--- src/rtl/ram64_arbiter.sv ---
// Purpose: two-port arbiter/sequencer for RAM64. Port 0 is the CPU data side,
//   port 1 the DMA/loader side. Requests are serialised into single-cycle RAM
//   accesses using round-robin or fixed (port 0 first) priority.
// Latency: request seen in IDLE cycle T -> gnt in T+1 -> rvalid/rdata in T+2.
// Backpressure: a requester holds req and its op stable until gnt; one access
//   per 2 cycles; the losing port simply keeps waiting.
// Ports: clk/rst_n (sync, active-low); per port x in {0,1}: reqx, wex, addrx,
//   wdatax in, gntx, rvalidx, rdatax out; RAM side: ram_in, ram_load,
//   ram_address out, ram_out in (combinational read path).
module ram64_arbiter #(
  parameter int ADDR_W     = 6,
  parameter int DATA_W     = 16,
  parameter int FIXED_PRIO = 0
) (
  input  logic              clk,
  input  logic              rst_n,
  input  logic              req0,
  input  logic              we0,
  input  logic [ADDR_W-1:0] addr0,
  input  logic [DATA_W-1:0] wdata0,
  output logic              gnt0,
  output logic              rvalid0,
  output logic [DATA_W-1:0] rdata0,
  input  logic              req1,
  input  logic              we1,
  input  logic [ADDR_W-1:0] addr1,
  input  logic [DATA_W-1:0] wdata1,
  output logic              gnt1,
  output logic              rvalid1,
  output logic [DATA_W-1:0] rdata1,
  output logic [DATA_W-1:0] ram_in,
  output logic              ram_load,
  output logic [ADDR_W-1:0] ram_address,
  input  logic [DATA_W-1:0] ram_out
);

  typedef enum logic {IDLE = 1'b0, ACCESS = 1'b1} state_t;

  state_t            state, state_nxt;
  logic [ADDR_W-1:0] op_addr;
  logic              op_we;
  logic [DATA_W-1:0] op_wdata;
  logic              op_id;
  logic              rr_last;   // port served most recently
  logic              win_vld;
  logic              win_id;
  logic              access;

  always_comb begin
    state_nxt = state;
    win_vld   = 1'b0;
    win_id    = 1'b0;
    case (state)
      IDLE: begin
        if (req0 || req1) begin
          win_vld = 1'b1;
          if (req0 && req1)
            win_id = (FIXED_PRIO != 0) ? 1'b0 : ~rr_last;
          else
            win_id = req1;
          state_nxt = ACCESS;
        end
      end
      ACCESS:  state_nxt = IDLE;
      default: state_nxt = IDLE;
    endcase
  end

  always_ff @(posedge clk) begin
    if (!rst_n) begin
      state    <= IDLE;
      op_addr  <= '0;
      op_we    <= 1'b0;
      op_wdata <= '0;
      op_id    <= 1'b0;
      rr_last  <= 1'b1;   // "last served port 1" makes port 0 win first
      rvalid0  <= 1'b0;
      rvalid1  <= 1'b0;
      rdata0   <= '0;
      rdata1   <= '0;
    end else begin
      state   <= state_nxt;
      rvalid0 <= (state == ACCESS) && !op_we && !op_id;
      rvalid1 <= (state == ACCESS) && !op_we &&  op_id;
      if (win_vld) begin
        op_id    <= win_id;
        op_addr  <= win_id ? addr1  : addr0;
        op_we    <= win_id ? we1    : we0;
        op_wdata <= win_id ? wdata1 : wdata0;
      end
      if (state == ACCESS) begin
        rr_last <= op_id;
        // Each port's rdata only moves on its own reads.
        if (!op_we && !op_id) rdata0 <= ram_out;
        if (!op_we &&  op_id) rdata1 <= ram_out;
      end
    end
  end

  // Qualifying with rst_n lets a reset landing on an ACCESS cycle kill the
  // write strobe and grant in that same cycle.
  assign access      = (state == ACCESS) && rst_n;
  assign ram_load    = access && op_we;
  assign gnt0        = access && !op_id;
  assign gnt1        = access &&  op_id;
  // Held from the op registers, so these keep their last values in IDLE.
  assign ram_address = op_addr;
  assign ram_in      = op_wdata;

endmodule

--- config.mk ---
export PLATFORM = ihp-sg13g2
export DESIGN_NAME = ram64_arbiter
export DESIGN_NICKNAME = d
export VERILOG_FILES = /design/src/rtl/ram64_arbiter.sv
export SDC_FILE = /design/constraint.sdc
export NUM_CORES = 1
export LEC_CHECK = 0
export BUFFER_PORTS_ARGS = -buffer_cell sg13g2_buf_2
export CAP_MARGIN = 5
export CORE_MARGIN = 20
export CORE_UTILIZATION = 40
export DETAILED_ROUTE_END_ITERATION = 8
export PLACE_DENSITY = 0.66
export SLEW_MARGIN = 20
export SYNTH_ARGS = -nofsm -noshare
export SYNTH_HDL_FRONTEND = slang
export SYNTH_SLANG_ARGS = --single-unit
--- constraint.sdc ---
create_clock -name clk -period 1.8 [get_ports clk]
set_clock_uncertainty 0.15 [all_clocks]
set_input_delay 0 -clock clk [delete_from_list [all_inputs] [get_ports clk]]
set_output_delay 0 -clock clk [all_outputs]
set_load 0.05 [all_outputs]
==> out/results.txt, run 1 <==
status: complete, but fails checks
failing checks: max-fanout violations
1st-iter DRT viols: 205
port bufs: 124
Initial Util: 0.4134
Critical Path End Type: flop
CP startpoint: state$_SDFF_PN0_
Overflow after GRT: 0
Seq pwr share: 0.532
Crit path depth: 7
Inst Count DP: 512
Initial DRT Pass Iterations: 4
pin slew with the least headroom to its limit: 0.3455 ns
Root Buffer: buf_4
CP Launch Type: flop
most common cell in the netlist: dfrbpq_1
reg2reg path depth: 7
Clock power frac: 0.293
row cnt: 31
Final min period: 1.700 ns
Synth cell types: 26
share of layout cells above drive strength 1: 0.2850
net switching power figure: 779.7 uW
combinational share of power: 0.174
Finish-stage setup viols: 0
Post-Route WL: 15.58 mm
average cell area after synthesis: 18.36 um2
RePlAce Congestion: 0.5266
max_cap viols: 0
DP Worst Slack: 0.3959 ns
Pint: 2854 uW
top cell type's share of synthesized area: 0.5036
CP max stage delay: 0.41 ns
n_taps: 0
Post-Syn Area: 5837 um2
worst skew pair latency: 0.32 ns
Post-DP HPWL: 11.89 mm
Synth area leader: dfrbpq_1
CTS tree: done
Worst Setup EP: ram_in[10]$_SDFFE_PN0P_
critical-path cell with the highest stage delay: dlygate4sd3_1
DR DRC count: 0
crit share post-route: 0.9443
Max clock buf depth: 2
Seq cells post-synth: 60
first-pass GRT wire length: 23.70 mm
Commonest cells post-synth: 60 x dfrbpq_1, 40 x a21oi_1, 25 x nor3_1, 25 x or2_1, 23 x a221oi_1
Seq/Total Area, Yosys: 0.5036
Synth-to-Final Area Change: 52.07%
CP Cell Sequence: buf_2, buf_1, buf_2, or2_1, a221oi_1, nor4_2, dlygate4sd3_1
Power Density: 409.4 nW/um2
max-fanout violation count: 1
RSZ-0062 raised after global routing: false
Slew Viols, Final: 0
slew margin rel.: 0.8622
pin count of the biggest net entering global routing: 17
DIE HEIGHT: 160.8 um
DRT antenna net count: 0
reg2reg setup slack: 0.10 ns
vias in the first global route: 3471
reg2reg end: ram_in[10]$_SDFFE_PN0P_
full die area: 25860 um2
Static Leakage: 0.3915 uW
vias: 3298
GRT Total Usage: 0.08168
CP bufs+invs: 4
Max Clock Freq: 588.3 MHz
Sw Share: 0.2145
Worst EP required: 1.86 ns
synthesized instance count: 318
Yosys Warn Count: 1
nets@finish: 664
cell family with the largest share of critical-path delay: buffers and inverters
kind of critical path: reg2reg
Final Hold Fails: 0
Worst-path clk slew: 0.03 ns
worst setup margin: 0.1002 ns
Die X: 160.8 um
number of antenna violations at the first check in global routing: 0
crit path max fanout: 8
final setup TNS: 0 ns
DR WL/cell: 25.96 um
Area contributors post-synth: dfrbpq_1 50%, nor4_2 7.1%, a21oi_1 6.2%, a221oi_1 5.7%, mux2_1 5.0%
num ports: 125
HP Class: in2reg
Reg-to-Reg Start: state$_SDFF_PN0_
Most used DFF post-synth: dfrbpq_1
peak supply drop: 6.493 mV
CTS Buf Count: 17
Core Footprint: 14120 um2
Critical Path Most Common Cell: buf_2
# H-tree levels: 4
vias per inst: 5.497
Crit path arrival time: 1.76 ns
Post-Layout Cell Count: 600
ANT cells: 0
CTS Sinks: 60
-- cell usage in the layout (no fill, tap or decap) --
cell             n
nor4_2          19
inv_2            1
o21ai_1         17
nand2_1          4
and3_1           1
a21oi_1         40
nand3b_1         1
or2_1           25
and2_1          17
nor3_1          25
buf_2          130
nand3_1         17
nand2b_2         1
tiehi           60
mux2_1          16
buf_4            1
nor2_1           4
inv_1            7
dfrbpq_1        60
buf_1           41
nor2b_2          1
buf_8           16
nor4_1           4
nor2_2           1
a221oi_1        23
nand2_2          1
dlygate4sd3_1   67
-- stage by stage --
stage | area (um2) | utilization | total power [uW] | hold slack [ns]
final | 8876 | 0.6287 | 3634 | 0.08552
after global routing | 8876 | 0.6287 | 3774 | 0.07575
after CTS | 8862 | 0.6277 | 3650 | 0.07049
after detailed placement | 7354 | 0.5209 | 2466 | 0.03997
after global placement | 7354 | 0.5209 | 2458 | 0.03543
after floorplan | 6265 | - | 2298 | -0.04068
-- flip-flops by register name (all words and copies together), names as in the netlist --
register and cells:
rvalid1 1, op_id 1, rvalid0 1, state 1, ram_in 16, rdata0 16, rdata1 16, op_we 1
ram_address 6, rr_last 1
-- metal layers --
metal,routed length [um],global-route usage,up-vias
Metal3,6405,0.1168,111
Metal2,8546,0.2229,1472
Metal1,-,-,1715
Metal5,0,0,-
Metal4,625,0,0
-- power groups by stage --
stage	Sequential, uW	Combinational [uW]	Clock, uW
6_report	1930	634	1070
5_1_grt	1940	683	1150
4_1_cts	1930	628	1090
3_5_place_dp	1950	515	0
3_3_place_gp	1950	510	0
2_1_floorplan	2070	232	0
-- worst min-delay path: stages --
cell and delay (ns):
dlygate4sd3_1 0.36, buf_2 0.08, nand3_1 0.04, a21oi_1 0.05
-- logic make-up after synthesis --
logic type,Yosys count,share of synthesized area
other,1,0.001243
multiplexers,16,0.04974
flip-flops,60,0.5036
AO/OA/AOI/OAI,80,0.1458
AND/OR/NAND/NOR,121,0.2306
buffers and inverters,40,0.06901
-- layout make-up --
| type | count | area (um2) |
|---|---|---|
| clock buffers | 17 | 391.9 |
| multi-input cells | 217 | 2493 |
| repair buffers | 238 | 2571 |
| clock inverters | 4 | 21.77 |
| fillers | 735 | 5242 |
| tie cells | 60 | 435.5 |
| inverters | 4 | 23.59 |
| flip-flops and latches | 60 | 2939 |
-- worst min path at each step --
stage,from,to,slack (ns),cells after the start
after floorplan,ram_out[0],rdata0[0]$_SDFFE_PN0P_,-0.04,2
after global placement,ram_out[7],rdata0[7]$_SDFFE_PN0P_,0.04,3
after detailed placement,ram_out[11],rdata0[11]$_SDFFE_PN0P_,0.04,3
after CTS,ram_out[7],rdata0[7]$_SDFFE_PN0P_,0.07,4
after global routing,ram_out[7],rdata0[7]$_SDFFE_PN0P_,0.08,4
final,ram_out[7],rdata0[7]$_SDFFE_PN0P_,0.09,4
-- what timing repair did --
item / in CTS / in global routing
gates resized for setup: 0 / 6
setup buffers: 0 / 0
hold buffers: 67 / 0
hold endpoints to repair: 59 / 0
setup endpoints to repair: 0 / 18
Power figures use the tool's default switching activity.
==> run 2: changes to the inputs <==
Settings changed: ABC_AREA set to 1, PLACE_DENSITY 0.66 to 0.67.
Clock period 1.8 ns to 1.95 ns, I/O delays scaled along.
==> run 2 against run 1 <==
The run still ends with max-fanout violations unresolved. Via count decreased by 7.3%. Critical path depth increased by 4. Wire length decreased by 13%. Non-clock buffer count decreased by 6. Critical path type is now in2reg. Critical endpoint is now ram_address[2]$_SDFFE_PN0P_. Largest power group unchanged.
==> out/results.txt, run 2 <==
most frequent cells in the layout: 125 x buf_2, 117 x nor2_1, 76 x dlygate4sd3_1
Pint: 2676 uW
Seq cells post-synth: 60
Core Footprint: 13170 um2
Seq/Total Area, Yosys: 0.5427
share of layout cells above drive strength 1: 0.2317
wl on Metal2: 7.124 mm
number of antenna violations at the first check in global routing: 0
Commonest cells post-synth: 118 x nor2_1, 60 x dfrbpq_1, 48 x nand2_1
Sw Share: 0.2115
net switching power figure: 717.8 uW
row cnt: 30
CTS Buf Count: 17
CTS tree: done
synthesized instance count: 365
port bufs: 124
Synth cell types: 17
GRT Total Usage: 0.07659
most common cell in the netlist: nor2_1
RePlAce Congestion: 0.5958
slew margin rel.: 0.9222
n_taps: 0
Overflow after GRT: 0
nets@finish: 720
worst skew pair latency: 0.33 ns
HP Class: in2reg
vias: 3058
Highest Signal Layer: Metal4
Max clock buf depth: 2
Max Clock Freq: 549.2 MHz
Worst EP required: 2.02 ns
failing checks: max-fanout violations
1st-iter DRT viols: 160
Synth-to-Final Area Change: 59.83%
crit share post-route: 0.9337
top cell type's share of synthesized area: 0.5427
full die area: 24450 um2
Root Buffer: buf_4
pin slew with the least headroom to its limit: 0.1950 ns
Clock power frac: 0.288
Die X: 156.4 um
# H-tree levels: 4
average cell area after synthesis: 14.84 um2
routed wl Metal4: 113 um
CTS Sinks: 60
crit path max fanout: 8
Post-Route WL: 13.50 mm
Power Density: 392.1 nW/um2
Critical Path End Type: flop
Initial DRT Pass Iterations: 4
Post-Syn Area: 5416 um2
first-pass GRT wire length: 20.60 mm
combinational share of power: 0.180
peak supply drop: 4.026 mV
Slew Viols, Final: 0
Crit path arrival time: 1.89 ns
Yosys Warn Count: 1
Final min period: 1.821 ns
DR DRC count: 0
max_cap viols: 0
vias per inst: 4.662
# fillers: 688
Finish-stage setup viols: 0
status: complete, but fails checks
pin count of the biggest net entering global routing: 17
Static Leakage: 0.3465 uW
Post-DP HPWL: 10.16 mm
max-fanout violation count: 1
DIE HEIGHT: 156.4 um
Area contributors post-synth: dfrbpq_1 54%, nor2_1 16%, nor2b_1 7.9%, nand2_1 6.4%, nand3_1 3.9%
final setup TNS: 0 ns
Synth area leader: dfrbpq_1
ANT cells: 0
DR WL Metal3: 6.260 mm
vias in the first global route: 3268
Final Hold Fails: 0
RSZ-0062 raised after global routing: false
num ports: 125
DRT antenna net count: 0
CP Launch Type: primary input
DR WL/cell: 20.57 um
Tot Pwr: 3395 uW
kind of critical path: in2reg
Most used DFF post-synth: dfrbpq_1
commonest non-fill, non-tap cell in the layout: buf_2
Initial Util: 0.4112
Seq pwr share: 0.532
post-CTS setup buffer count: 0
Worst-path clk slew: 0.03 ns
==> run 2: cell count changes after synthesis, moves of 19 or more <==
cell      change
a21oi_1      -39
nor2_1      +114
nand2_1      +44
or2_1        -25
nor2b_1      +47
nor4_2       -19
a221oi_1     -23
==> run 2: final cells by class <==
class                   count  area, um2  area share
clock buffers              17      391.9     0.04527
clock inverters             4      21.77    0.002515
multi-input cells         276       2217      0.2561
repair buffers            232       2600      0.3004
inverters                   7      50.80    0.005869
flip-flops and latches     60       2939      0.3396
tie cells                  60      435.5     0.05030
==> run 2: worst paths after layout <==
kind,startpoint,end,slack [ns],cells after the start
min,rst_n,rdata0[2]$_SDFFE_PN0P_,0.1,4
min reg2reg,rdata1[3]$_SDFFE_PN0P_,rdata1[3]$_SDFFE_PN0P_,0.15,2
max,req1,ram_address[2]$_SDFFE_PN0P_,0.13,11
max reg2reg,state$_SDFF_PN0_,ram_in[1]$_SDFFE_PN0P_,0.22,7
==> run 2: cells by family (layout without fill, tap and decap cells) <==
logic type | count (synthesis) | count (layout) | synth area share
AO/OA/AOI/OAI | 17 | 17 | 0.02848
AND/OR/NAND/NOR | 259 | 259 | 0.3802
flip-flops | 60 | 60 | 0.5427
other | 1 | 60 | 0.001340
buffers and inverters | 28 | 260 | 0.04724
==> run 2: layer usage <==
layer | GRT usage | vias up
Metal1 | - | 1712
Metal2 | 0.1869 | 1321
Metal3 | 0.1264 | 25
Metal4 | 0 | 0
Metal5 | 0 | -
==> run 2: repair_timing <==
action                                  in CTS  in global routing
endpoints found under the setup margin       0                 14
resized for setup                            0                  1
hold endpoints to repair                    60                  0
hold buffers                                76                  0
==> run 2: worst max-delay path, stage by stage <==
cell and delay [ns]:
dlygate4sd3_1 0.35, buf_2 0.08, nor2_1 0.03, dlygate4sd3_1 0.38, nor2_2 0.15, buf_2 0.16
buf_1 0.17, nand2_1 0.08, nor2b_1 0.07, dlygate4sd3_1 0.39, nor2b_1 0.04
==> run 2: power groups by stage <==
stage / Sequential (uW) / Combinational [uW] / Clock, uW
global route: 1810 / 662 / 1060
global placement: 1820 / 484 / 0
floorplan: 1950 / 197 / 0
detailed placement: 1820 / 487 / 0
finish: 1810 / 611 / 978
CTS: 1810 / 606 / 1000
==> run 2: metrics by stage <==
step	setup slack (ns)	util	area, um2	hold slack, ns	cells
final	0.1292	0.6572	8657	0.09652	656
after global routing	0.04751	0.6572	8657	0.07180	656
after CTS	0.04847	0.6569	8653	0.08987	656
after detailed placement	0.6358	0.5313	6998	0.05656	559
after global placement	0.6878	0.5313	6998	0.05207	559
after floorplan	0.9199	-	5844	-0.02705	424
